==> src/rtl/pipeline_hazard_controller.sv <==
// Stall/flush sequencer for the 5-stage pipeline: load-use stalls, taken-branch
// flushes and whole-pipeline freezes for multi-cycle data-memory accesses.
module pipeline_hazard_controller #(
    parameter int MEM_WAIT = 2,
    parameter int CNT_W    = 16
) (
    input  logic             clk,
    input  logic             rst,
    input  logic [4:0]       id_rs,
    input  logic [4:0]       id_rt,
    input  logic             id_uses_rt,
    input  logic             idex_mem_read,
    input  logic [4:0]       idex_rt,
    input  logic             exmem_branch,
    input  logic             exmem_zero,
    input  logic             exmem_mem_read,
    input  logic             exmem_mem_write,
    output logic             pc_write,
    output logic             pc_src,
    output logic             if_id_write,
    output logic             if_id_flush,
    output logic             id_ex_write,
    output logic             id_ex_flush,
    output logic             ex_mem_write,
    output logic             ex_mem_flush,
    output logic             mem_wb_bubble,
    output logic             busy,
    output logic [CNT_W-1:0] stall_cycles,
    output logic [CNT_W-1:0] flush_count
);

    typedef enum logic {S_RUN, S_WAIT} state_t;

    localparam bit         HAS_WAIT  = (MEM_WAIT != 0);
    localparam logic [3:0] WAIT_INIT = 4'(HAS_WAIT ? MEM_WAIT - 1 : 0);

    state_t     state, state_nxt;
    logic [3:0] wcnt, wcnt_nxt;

    logic mem_acc, load_use, taken;
    logic freeze, eval_hz, taken_cyc;

    assign mem_acc  = (exmem_mem_read | exmem_mem_write) & HAS_WAIT;
    assign load_use = idex_mem_read & (idex_rt != 5'd0) &
                      ((idex_rt == id_rs) | (id_uses_rt & (idex_rt == id_rt)));
    assign taken    = exmem_branch & exmem_zero;

    // Decide which regime this cycle is in; outputs are derived below.
    always_comb begin
        state_nxt = state;
        wcnt_nxt  = wcnt;
        freeze    = 1'b0;
        eval_hz   = 1'b0;
        unique case (state)
            S_RUN: begin
                if (mem_acc) begin
                    freeze    = 1'b1;
                    state_nxt = S_WAIT;
                    wcnt_nxt  = WAIT_INIT;
                end else begin
                    eval_hz = 1'b1;
                end
            end
            S_WAIT: begin
                if (wcnt != 4'd0) begin
                    freeze   = 1'b1;
                    wcnt_nxt = wcnt - 4'd1;
                end else begin
                    // Release cycle: mem_acc is deliberately not looked at here
                    eval_hz   = 1'b1;
                    state_nxt = S_RUN;
                end
            end
            default: begin
                state_nxt = S_RUN;
                wcnt_nxt  = 4'd0;
            end
        endcase
    end

    always_comb begin
        pc_write      = 1'b0;
        pc_src        = 1'b0;
        if_id_write   = 1'b0;
        if_id_flush   = 1'b0;
        id_ex_write   = 1'b0;
        id_ex_flush   = 1'b0;
        ex_mem_write  = 1'b0;
        ex_mem_flush  = 1'b0;
        mem_wb_bubble = 1'b0;
        busy          = 1'b0;
        taken_cyc     = 1'b0;
        if (!rst) begin
            busy = (state == S_WAIT);
            if (freeze) begin
                mem_wb_bubble = 1'b1;
            end else begin
                pc_write     = 1'b1;
                if_id_write  = 1'b1;
                id_ex_write  = 1'b1;
                ex_mem_write = 1'b1;
                if (eval_hz && taken) begin
                    // The load-use victim is in IF/ID and gets flushed anyway
                    pc_src       = 1'b1;
                    if_id_flush  = 1'b1;
                    id_ex_flush  = 1'b1;
                    ex_mem_flush = 1'b1;
                    taken_cyc    = 1'b1;
                end else if (eval_hz && load_use) begin
                    pc_write    = 1'b0;
                    if_id_write = 1'b0;
                    id_ex_flush = 1'b1;
                end
            end
        end
    end

    always_ff @(posedge clk or posedge rst) begin
        if (rst) begin
            state <= S_RUN;
            wcnt  <= 4'd0;
        end else begin
            state <= state_nxt;
            wcnt  <= wcnt_nxt;
        end
    end

    always_ff @(posedge clk or posedge rst) begin
        if (rst) begin
            stall_cycles <= '0;
            flush_count  <= '0;
        end else begin
            if (!pc_write && stall_cycles != '1)
                stall_cycles <= stall_cycles + 1'b1;
            if (taken_cyc && flush_count != '1)
                flush_count <= flush_count + 1'b1;
        end
    end

endmodule
==> config.mk <==
export PLATFORM = ihp-sg13g2
export DESIGN_NAME = pipeline_hazard_controller
export DESIGN_NICKNAME = d
export VERILOG_FILES = /design/src/rtl/pipeline_hazard_controller.sv
export SDC_FILE = /design/constraint.sdc
export NUM_CORES = 1
export LEC_CHECK = 0
export ABC_AREA = 0
export BUFFER_PORTS_ARGS = -buffer_cell sg13g2_buf_2
export CAP_MARGIN = 20
export CORE_MARGIN = 30
export CORE_UTILIZATION = 45
export DETAILED_ROUTE_END_ITERATION = 16
export PLACE_DENSITY = 0.74
export SETUP_SLACK_MARGIN = 0.2
export SLEW_MARGIN = 10
export SYNTH_ARGS = -nofsm -noshare
export SYNTH_HDL_FRONTEND = slang
export SYNTH_SLANG_ARGS = --single-unit
==> constraint.sdc <==
create_clock -name clk -period 1.2 [get_ports clk]
set_input_delay 0.24 -clock clk [delete_from_list [all_inputs] [get_ports clk]]
set_output_delay 0.24 -clock clk [all_outputs]
set_load 0.02 [all_outputs]
======== Word level (Yosys, flattened, before mapping) ========
Index checks and enable logic that the tools add are counted.
storage, ports and cells
  output and inout bits ................... 42
  register bits ........................... 37
cells by class
  add/sub/neg operators ................... 3
  equal/unequal tests ..................... 6
  bitwise operators ....................... 7
  reduce and logical (&&, ||, !) cells .... 8
  muxes and demuxes ....................... 25
operator list
  cell                     number
  $add A16 B1 Y16 const B  2
  $ne A16 B16 Y1 const B   2
  $mux W1                  20
  $eq A5 B5 Y1             2
  $mux W4                  2
  $pmux W4 S2              1
  $reduce_bool A5 Y1       1
  $and A1 B1 Y1            4
  $logic_and A1 B1 Y1      4
  $pmux W1 S2              2
  $reduce_bool A4 Y1       1
  $sub A4 B1 Y4 const B    1
  $ne A2 B1 Y1 const B     1
  $ne A2 B2 Y1 const B     1
  $or A1 B1 Y1             2
  $reduce_and A2 Y1        1
  $logic_not A1 Y1         1
  $not A1 Y1               1

======== Depth between registers and ports, before layout ========
Gate-level depths: netlist of run 1.
  depth after elaboration ................. 11
  mapped depth ............................ 8

======== Least setup slack after synthesis of run 1 ========
No wires, ideal clock.
  path kind ............................... register to output
  start ................................... reg state
  end ..................................... out if_id_flush
  setup slack ............................. -0.237 ns
  arrival ................................. 1.197 ns
  stages on the path, launching flop included .. 8
  cells stage by stage .................... dfrbpq_1 -> nor2b_1 -> a21oi_1 -> or2_1 -> buf_2 -> buf_2 -> nor2_1 -> buf_1
between the ends
  elaborated cells between the ends (all ways) .. 7
  those cells by class .................... mux: 5; bitwise: 1; reduce/logical: 1
RTL lines
  what                      RTL line  RTL
  start, declared           37        state_t state, state_nxt;
  start signal, assigned    123       state <= state_nxt;
  $not A1 Y1                n/a
  $pmux W1 S2 (*)           54        unique case (state)
  net freeze                41        logic freeze, eval_hz, taken_cyc;
  $mux W1 (*) (2 in a row)  n/a
  end, declared             21        output logic if_id_flush,
Mark *: on every way through the listed nets, which the timed path passes. The rest lies on a longest branch.

======== Final worst setup path of run 1 ========
  start ................................... reg wcnt[0]
  end ..................................... reg wcnt[3]
between the ends
  word-level cells in the longest chain between the ends .. 3
  elaborated cells between the ends (all ways) .. 6
  those cells by class .................... add/sub: 1; eq/ne: 1; mux: 2; reduce/logical: 2
RTL lines
  what                                                 RTL line  RTL
  start, declared                                      38        logic [3:0] wcnt, wcnt_nxt;
  start signal, assigned                               124       wcnt <= wcnt_nxt;
  $sub A4 B1 Y4 or $reduce_bool A4 Y1 (tied branches)  67, 65
  $mux W4 or $ne A2 B1 Y1 (tied branches)              n/a
  $pmux W4 S2 or $reduce_and A2 Y1 (tied branches)     n/a
Several ways; a longest one is shown, not always the timed one. The select of a mux whose other input is x is not followed.
A chain may end at the register's enable or synchronous reset.

==> flow_summary.yaml, run 1 <==
final_layout:
  num_antenna_cells: 0
  seq_area_um2: 1830
  multi_input_area_um2: 1750
  fin_nets: 370
  drive_above_1_share_pct: 41.2
  synthToLayoutAreaGrowth_pct: 45.5
  utilization_pct: 68.0
  fill_cells: 367
run_status:
  violations: "setup timing"
  status: "complete, but fails checks"
drt:
  drt_iter0_drc: 93
  drtPass1Iterations: 4
  totalWireLength_um: 8910
  wl_metal3_um: 3790
  wl_per_cell_um: 25.3
  drcViolationCount: 0
  viasPerCell: 5.29
  metal2_length_um: 4890
  vias: 1863
  ant_nets: 0
  wl_metal4_um: 225
sta:
  period_share_pct: 126
  relSlewSlack_pct: 93.3
  timing.hold.ws_ns: 0.283
  post-route-min-period_ns: 1.52
  drv_fanout: 0
  hold_viol: 0
  setup_tns_ns: -3.00
  fin_ws_ns: -0.318
  clock_skew_ns: 0.00561
  fmax_ghz: 0.659
  maxSlewViolCount: 0
  worst_slew_pin_slew_ns: 0.168
  setup_viol: 30
  rsz0062_at_grt: "true"
setup_path:
  critPathRequiredTime_ns: 1.32
  end_kind: "register"
  worst-path-max-fanout: 2
  critical_path_class: "register to register"
  critPathArrivalTime_ns: 1.63
  crit_path_start_kind: "register"
floorplan:
  core_region_area_um2: 7760
  tap_cells: 0
  die_h_um: 150
  start_util_pct: 46.7
  die_w_um: 150
  die_area_um2: 22400
  io_pins: 65
  num_rows: 23
min_path:
  hp-class: "register to register"
placed_design:
  place.port_buffers: 64
  hpwl_um: 6750
  place_ws_ns: -0.126
  gp_congestion: 0.567
synthesis:
  syn_nets: 229
  ys_seq_elements: 37
  syn_inst: 206
  syn_area_per_cell_um2: 17.6
  synth_area_leaders: "dfrbpq_1 (50%), xnor2_1 (10%), o21ai_1 (4.8%)"
  syn_area_um2: 3630
  post-synth-top-area-cell: "dfrbpq_1"
  ys_seq_area_share_pct: 50.0
  synth.distinct_cells: 30
  yosys.area.top_type_share_pct: 50.0
  synth_warnings: 1
power:
  power.total_mw: 4.12
  power_density_nw_per_um2: 781
  peakVddDrop_uv: 7390
  leakage_nw: 199
global_routing:
  antenna_found_initial: 0
  grt-ovfl-total: 0
  grt_pass1_wl_um: 12800
  grt_util_all_layers_pct: 5.33
  grt_pass1_vias: 1950
  grt_start_max_net_pins: 9
clock_tree:
  htreeDepth: 3
  cts_buffer_depth: 2
  path_clk_slew_ns: 0.04
  cts_tree: "built"
  cts_hold_repair.buffers: 0
  clock-root-buffer: "buf_4"
  cts_buffers: 9
  clk_latency_ns: 0.23
  cts_sinks: 37
flow_run:
  maxCapViolations: 0
-- per-stage QoR --
stage | cell area (um2) | cells
floorplan | 3840 | 206
global placement | 4640 | 313
detailed placement | 4640 | 313
CTS | 5190 | 350
global route | 5280 | 352
finish | 5280 | 352
-- critical path, cell delays in order (launching register included) --
cell	delay, ns
dfrbpq_2	0.19
nor3_2	0.11
buf_1	0.09
buf_1	0.06
buf_2	0.07
buf_2	0.07
buf_2	0.07
buf_2	0.06
buf_1	0.06
buf_1	0.07
buf_1	0.08
buf_1	0.07
buf_1	0.06
buf_1	0.07
buf_2	0.10
inv_2	0.04
a21oi_2	0.07
nor2b_1	0.05
-- logic make-up (layout without fill, tap and decap cells) --
kind of cell | Yosys count | count (layout) | synth area share (%)
xor gates and xnor gates | 36 | 36 | 14.4
buffers and inverters | 23 | 169 | 4.80
muxes | 4 | 4 | 2.00
and+or+nand+nor | 78 | 78 | 21.6
DFF | 37 | 37 | 50.0
AOI/OAI and AO/OA | 28 | 28 | 7.25
-- cell usage after synthesis --
cell      number
xnor2_1       26
buf_8          1
and3_1         5
or4_1          1
buf_4          1
dfrbpq_1      37
a22oi_1        1
nand2_1       10
mux2_1         4
nor3_1         6
xor2_1        10
o21ai_1       19
nand3_1       11
nor2b_2        1
buf_2          4
inv_1         13
nor2b_1        3
nor4_1         2
nor4_2         1
nor3_2         4
a21o_1         2
and4_1         4
nor2_1        10
nand4_1        8
and2_1         7
or2_2          1
nand2b_1       2
or2_1          2
buf_1          4
a21oi_1        6
-- cell type report --
| type | count | area share (%) |
|---|---|---|
| Inverter | 13 | 1.79 |
| Multi-Input combinational cell | 146 | 33.2 |
| Clock inverter | 3 | 0.309 |
| Clock buffer | 13 | 3.03 |
| Timing Repair Buffer | 140 | 27.0 |
| Sequential cell | 37 | 34.7 |
-- layer usage --
layer	vias to the layer above	share of wire (%)	GRT usage, %
Metal4	0	2.5	0
Metal3	31	43	8.18
Metal1	1019	-	-
Metal5	-	0	0
Metal2	813	55	13.8
-- power by group --
part | internal [mW] | total [mW] | switching, mW
clock | 0.319 | 0.620 | 0.301
sequential | 2.00 | 2.07 | 0.0742
combinational | 0.701 | 1.43 | 0.729
total | 3.02 | 4.12 | 1.10
-- flip-flops by register name (all words and copies together), names as in the netlist --
register and cells:
state 1, wcnt 4, flush_count 16, stall_cycles 16
-- repair_timing --
action                                  4_1_cts  5_1_grt
resized for setup                            33       15
hold endpoints to repair                      0        0
endpoints found under the setup margin       42       44
setup buffers                                21        2
pin swaps                                    27       11
-- placed cells by master, fill, tap and decap left out --
cell type	n
buf_2	72
buf_1	54
xnor2_1	26
dfrbpq_1	26
o21ai_1	19
buf_8	16
inv_1	11
nand3_1	11
buf_4	11
dfrbpq_2	11
xor2_1	10
nor3_2	9
nand4_1	8
nor2_2	6
and2_1	5
nand2_2	5
and3_1	5
nand2_1	5
nor2_1	4
and4_1	4
mux2_1	4
a21oi_2	3
inv_2	3
a21oi_1	3
nor2b_2	2
or2_1	2
nor4_2	2
nand2b_1	2
and2_2	2
a21o_1	2
nor2b_1	2
nor3_1	1
nor4_1	1
a22oi_1	1
or4_1	1
or2_2	1
inv_8	1
inv_4	1
-- worst paths after layout --
check,from,to,slack (ns),cells after the start
setup / recovery,wcnt[0]$_DFFE_PP0P_,wcnt[3]$_DFFE_PP0P_,-0.32,17
hold / removal,stall_cycles[4]$_DFFE_PP0P_,stall_cycles[4]$_DFFE_PP0P_,0.28,1
setup reg to reg,wcnt[0]$_DFFE_PP0P_,wcnt[3]$_DFFE_PP0P_,-0.32,17
hold reg to reg,stall_cycles[4]$_DFFE_PP0P_,stall_cycles[4]$_DFFE_PP0P_,0.28,1
max in group asynchronous,rst,wcnt[2]$_DFFE_PP0P_,0.60,4
min in group asynchronous,rst,state$_DFF_PP0_,0.38,3
No activity file was read; power rests on OpenSTA's default activity.
==> run 2: changes to the inputs <==
Settings changed: CTS_BUF_LIST set to sg13g2_buf_4.
==> run 2 against run 1 <==
  * The run still ends with setup timing unresolved
  * Count of clock-buffer cells in the layout shrank 4
  * Combinational power is essentially flat
  * Non-clock buffer count is the same
  * Clock skew grew 0.00069 ns
  * Clock power shrank 4.0%
  * Register-to-register slack is essentially flat
  * Utilization shrank 0.093 points
  * Largest cell class unchanged
==> flow_summary.yaml, run 2 (synthesized netlist as in run 1, its figures left out) <==
clock_tree:
  path_clk_slew_ns: 0.04
  cts_buffer_depth: 2
  cts_hold_repair.buffers: 0
  cts_buffers: 9
  cts_tree: "built"
  cts_sinks: 37
  htreeDepth: 3
  clock-root-buffer: "buf_4"
  clk_latency_ns: 0.23
sta:
  drv_fanout: 0
  period_share_pct: 127
  rsz0062_at_grt: "true"
  worst_slew_pin_slew_ns: 0.166
  relSlewSlack_pct: 93.4
  clock_skew_ns: 0.00630
  fmax_ghz: 0.658
  fin_ws_ns: -0.319
  maxSlewViolCount: 0
  hold_viol: 0
  post-route-min-period_ns: 1.52
  setup_viol: 30
floorplan:
  start_util_pct: 46.7
  die_area_um2: 22400
  core_region_area_um2: 7760
  io_pins: 65
  die_w_um: 150
  tap_cells: 0
  die_h_um: 150
  num_rows: 23
global_routing:
  grt_pass1_wl_um: 12800
  grt_use_metal4_pct: 0
  antenna_found_initial: 0
  grt_start_max_net_pins: 9
  grtUsagemetal2_pct: 13.7
  grt_most_used_layer: "Metal2"
  grt-ovfl-total: 0
  grtUsagemetal3_pct: 8.17
  grt_util_all_layers_pct: 5.32
  grt_pass1_vias: 1951
final_layout:
  drive_above_1_share_pct: 41.2
  final_common_cell: "buf_2"
  synthToLayoutAreaGrowth_pct: 45.3
  reg_top3: "flush_count: 16 flops, stall_cycles: 16 flops, wcnt: 4 flops"
  fill_cells: 366
  final_cells: 352
  fin_nets: 370
  final_cell_mix: "buf_2 (72), buf_1 (50), xnor2_1 (26), dfrbpq_1 (26), o21ai_1 (19)"
  num_antenna_cells: 0
min_path:
  hp-class: "register to register"
setup_path:
  critPathMostFrequentCell: "buf_1"
  end_kind: "register"
  critPathArrivalTime_ns: 1.64
  critical-path-top-delay-family: "buffers and inverters"
  critPathRequiredTime_ns: 1.32
  worst-path-max-fanout: 2
  crit_path_start_kind: "register"
  critical_path_class: "register to register"
  worstPathBufferInverterCount: 14
  critPathSlowestCell: "dfrbpq_2"
  crit_chain: "nor3_2, buf_1, buf_1, buf_2, buf_2, buf_2, buf_2, buf_1, buf_1, buf_1, buf_1, buf_1, buf_1, buf_2, inv_2, a21oi_2, nor2b_1"
  critPathMaxStageDelay_ns: 0.19
run_status:
  violations: "setup timing"
  status: "complete, but fails checks"
drt:
  wl_per_cell_um: 25.2
  wl_metal3_um: 3770
  ant_nets: 0
  vias: 1873
  totalWireLength_um: 8880
  drtPass1Iterations: 4
  drcViolationCount: 0
  viasPerCell: 5.32
  drt_iter0_drc: 95
  metal2_length_um: 4890
  wl_metal4_um: 228
power:
  power_density_nw_per_um2: 778
  peakVddDrop_uv: 7390
  leakage_nw: 199
flow_run:
  maxCapViolations: 0
placed_design:
  hpwl_um: 6750
  gp_congestion: 0.567
  place.port_buffers: 64
  place_ws_ns: -0.126
  placedCellCount: 313
## run 2: cell types whose count changed in the layout (fill, tap and decap cells not counted), sizes merged
cell / previous run / this run
inv: 16 / 20
buf: 153 / 149
## run 2: worst register-to-register path, stage delays in order, from the launching register on
cell and delay, ns:
dfrbpq_2 0.19, nor3_2 0.11, buf_1 0.09, buf_1 0.06
buf_2 0.07, buf_2 0.07, buf_2 0.07, buf_2 0.06
buf_1 0.06, buf_1 0.07, buf_1 0.08, buf_1 0.07
buf_1 0.06, buf_1 0.07, buf_2 0.10, inv_2 0.04
a21oi_2 0.07, nor2b_1 0.05
## run 2: per-layer routing
layer   share of wire [%]  vias up
Metal5                  0        -
Metal2                 55      821
Metal4                2.6        0
Metal1                  -     1019
Metal3                 42       33
## run 2: where the power goes
group / internal, mW / switching, mW
sequential: 2.00 / 0.0742
combinational: 0.701 / 0.729
clock: 0.292 / 0.303
total: 2.99 / 1.11
## run 2: metrics by stage
stage / cell area, um2 / util (%) / setup TNS [ns] / hold WS [ns] / power [mW]
after floorplan: 3840 / - / -0.983 / 0.276 / 2.78
final: 5270 / 67.9 / -3.06 / 0.283 / 4.10
after global routing: 5270 / 67.9 / -5.80 / 0.297 / 4.27
after global placement: 4640 / 59.8 / -1.54 / 0.275 / 3.12
after CTS: 5180 / 66.7 / -1.42 / 0.284 / 4.01
after detailed placement: 4640 / 59.8 / -2.04 / 0.280 / 3.15
## run 2: final timing paths
kind	startpoint	to	slack, ns	depth (start not counted)
max	wcnt[0]$_DFFE_PP0P_	wcnt[3]$_DFFE_PP0P_	-0.32	17
min in group asynchronous	rst	state$_DFF_PP0_	0.38	3
min	stall_cycles[4]$_DFFE_PP0P_	stall_cycles[4]$_DFFE_PP0P_	0.28	1
max reg2reg	wcnt[0]$_DFFE_PP0P_	wcnt[3]$_DFFE_PP0P_	-0.32	17
min reg2reg	stall_cycles[4]$_DFFE_PP0P_	stall_cycles[4]$_DFFE_PP0P_	0.28	1
max in group asynchronous	rst	wcnt[2]$_DFFE_PP0P_	0.61	4
## run 2: layout make-up
class	instances	area [um2]	area share, %
Multi-Input combinational cell	146	1750	33.2
Clock buffer	9	131	2.48
Inverter	13	94.3	1.79
Timing Repair Buffer	140	1420	27.0
Sequential cell	37	1830	34.8
Clock inverter	7	38.1	0.723
## run 2: what timing repair did
action                     4_1_cts  5_1_grt
pin swaps                       27       11
gates cloned                     0        0
setup buffers                   21        2
gates resized for setup         33       15
setup endpoints to repair       42       44
==> run 3: changes to the inputs <==
Settings changed: GPL_ROUTABILITY_DRIVEN set to 1, MAX_ROUTING_LAYER set to Metal4.
==> run 3 against run 2 <==
  * Largest power group unchanged
  * Final cell count did not move
  * Register-to-register slack hardly changed
  * Critical path depth unchanged
  * Via count rose by 1.1%
  * Largest cell class unchanged
  * Sequential cell count did not move
  * Sequential power is essentially flat
  * Sequential share of layout area unchanged
  * The run still ends with setup timing unresolved
  * First-iteration DRC count rose by 19%
  * Utilization stayed put
  * Non-clock buffer count unchanged
==> flow_summary.yaml, run 3 (synthesized netlist as in run 1, its figures left out) <==
final_layout:
  fill_cells: 366
  final_common_cell: "buf_2"
  reg_top3: "flush_count: 16 flops, stall_cycles: 16 flops, wcnt: 4 flops"
  seq_area_um2: 1830
  drive_above_1_share_pct: 41.2
  multi_input_area_um2: 1750
  final_cell_mix: "buf_2 (72), buf_1 (50), xnor2_1 (26), dfrbpq_1 (26), o21ai_1 (19)"
  synthToLayoutAreaGrowth_pct: 45.3
  num_antenna_cells: 0
  design_area_um2: 5270
  utilization_pct: 67.9
  fin_nets: 370
power:
  peakVddDrop_uv: 7330
  clkPwrFrac_pct: 14.5
  switching_share_pct: 26.9
  seq_power_share_pct: 50.6
  power.total_mw: 4.09
  power_density_nw_per_um2: 777
  intPower_mw: 2.99
  switching_power_mw: 1.10
  leakage_nw: 199
  combPwrFrac_pct: 34.9
drt:
  ant_nets: 0
  viasPerCell: 5.38
  wl_per_cell_um: 25.1
  drtPass1Iterations: 4
  drt_iter0_drc: 113
  drcViolationCount: 0
  totalWireLength_um: 8840
  vias: 1894
flow_run:
  maxCapViolations: 0
placed_design:
  gp_congestion: 0.710
  place.port_buffers: 64
  placed_cell_area_um2: 4640
  hpwl_um: 6750
sta:
  drv_fanout: 0
  timing.hold.ws_ns: 0.282
  post-route-min-period_ns: 1.51
  setup_viol: 29
  setup_tns_ns: -2.89
  fmax_ghz: 0.662
  clock_skew_ns: 0.00600
  hold_viol: 0
  worst_slew_pin_slew_ns: 0.166
  relSlewSlack_pct: 93.4
  maxSlewViolCount: 0
  fin_ws_ns: -0.310
  period_share_pct: 126
  rsz0062_at_grt: "true"
clock_tree:
  clock-root-buffer: "buf_4"
  path_clk_slew_ns: 0.04
  cts_hold_repair.buffers: 0
  cts_tree: "built"
  cts_buffers: 9
  cts_buffer_depth: 2
  clk_latency_ns: 0.23
  htreeDepth: 3
  cts_sinks: 37
global_routing:
  grt_start_max_net_pins: 9
  antenna_found_initial: 0
  grt_pass1_wl_um: 12800
  grt_pass1_vias: 1965
  grt-ovfl-total: 0
  grt_util_all_layers_pct: 7.36
setup_path:
  crit_path_start_kind: "register"
  critical-path-top-delay-family: "buffers and inverters"
  worstPathBufferInverterCount: 14
  end_kind: "register"
  worstReg2RegStart: "wcnt[0]$_DFFE_PP0P_"
  worstSetupStartpoint: "wcnt[0]$_DFFE_PP0P_"
  critical_path_class: "register to register"
  critPathArrivalTime_ns: 1.62
  worst-path-max-fanout: 2
  crit_chain: "nor3_2, buf_1, buf_1, buf_2, buf_2, buf_2, buf_2, buf_1, buf_1, buf_1, buf_1, buf_1, buf_1, buf_2, inv_2, a21oi_2, nor2b_1"
  critPathMaxStageDelay_ns: 0.19
  critPathRequiredTime_ns: 1.31
  critPathSlowestCell: "dfrbpq_2"
  critPathMostFrequentCell: "buf_1"
floorplan:
  core_region_area_um2: 7760
  num_rows: 23
  start_util_pct: 46.7
  die_w_um: 150
  die_area_um2: 22400
  tap_cells: 0
  io_pins: 65
  die_h_um: 150
run_status:
  violations: "setup timing"
  status: "complete, but fails checks"
min_path:
  hp-class: "register to register"
  worstHoldStart: "stall_cycles[4]$_DFFE_PP0P_"
[run 3: cell counts in the layout (fill, tap and decap cells not counted)]
Identical to the previous run, type by type.
[run 3: area by class of cell]
cell class,count,share of cell area [%]
Inverter,13,1.79
Sequential cell,37,34.8
Clock inverter,7,0.723
Timing Repair Buffer,140,27.0
Multi-Input combinational cell,146,33.2
Clock buffer,9,2.48
[run 3: what timing repair did]
| action | 4_1_cts | 5_1_grt |
|---|---|---|
| setup buffers | 21 | 2 |
| setup endpoints to repair | 42 | 44 |
| gates resized for setup | 33 | 15 |
| pin swaps | 27 | 11 |
[run 3: per-layer routing]
layer	GRT usage, %	vias to the layer above	wire [um]
Metal5	-	-	0
Metal1	-	1022	-
Metal4	0	0	270
Metal3	8.17	47	3790
Metal2	13.7	825	4780
[run 3: worst paths after layout]
| path | to | slack (ns) | depth (start not counted) |
|---|---|---|---|
| setup / recovery | wcnt[3]$_DFFE_PP0P_ | -0.31 | 17 |
| hold / removal | stall_cycles[4]$_DFFE_PP0P_ | 0.28 | 1 |
| setup reg to reg | wcnt[3]$_DFFE_PP0P_ | -0.31 | 17 |
| hold reg to reg | stall_cycles[4]$_DFFE_PP0P_ | 0.28 | 1 |
| max in group asynchronous | stall_cycles[4]$_DFFE_PP0P_ | 0.60 | 4 |
| min in group asynchronous | wcnt[0]$_DFFE_PP0P_ | 0.38 | 3 |
[run 3: per-stage QoR]
step | instances | setup slack, ns
after floorplan | 206 | -0.0713
after global placement | 313 | -0.0875
after detailed placement | 313 | -0.126
after CTS | 350 | -0.155
after global routing | 352 | -0.374
final | 352 | -0.310
[run 3: power by group through the flow]
stage	Combinational (mW)	Sequential, mW	Clock, mW
3_5_place_dp	1.06	2.09	0
5_1_grt	1.54	2.08	0.651
4_1_cts	1.33	2.07	0.613
3_3_place_gp	1.04	2.08	0
6_report	1.43	2.07	0.594
2_1_floorplan	0.549	2.23	0
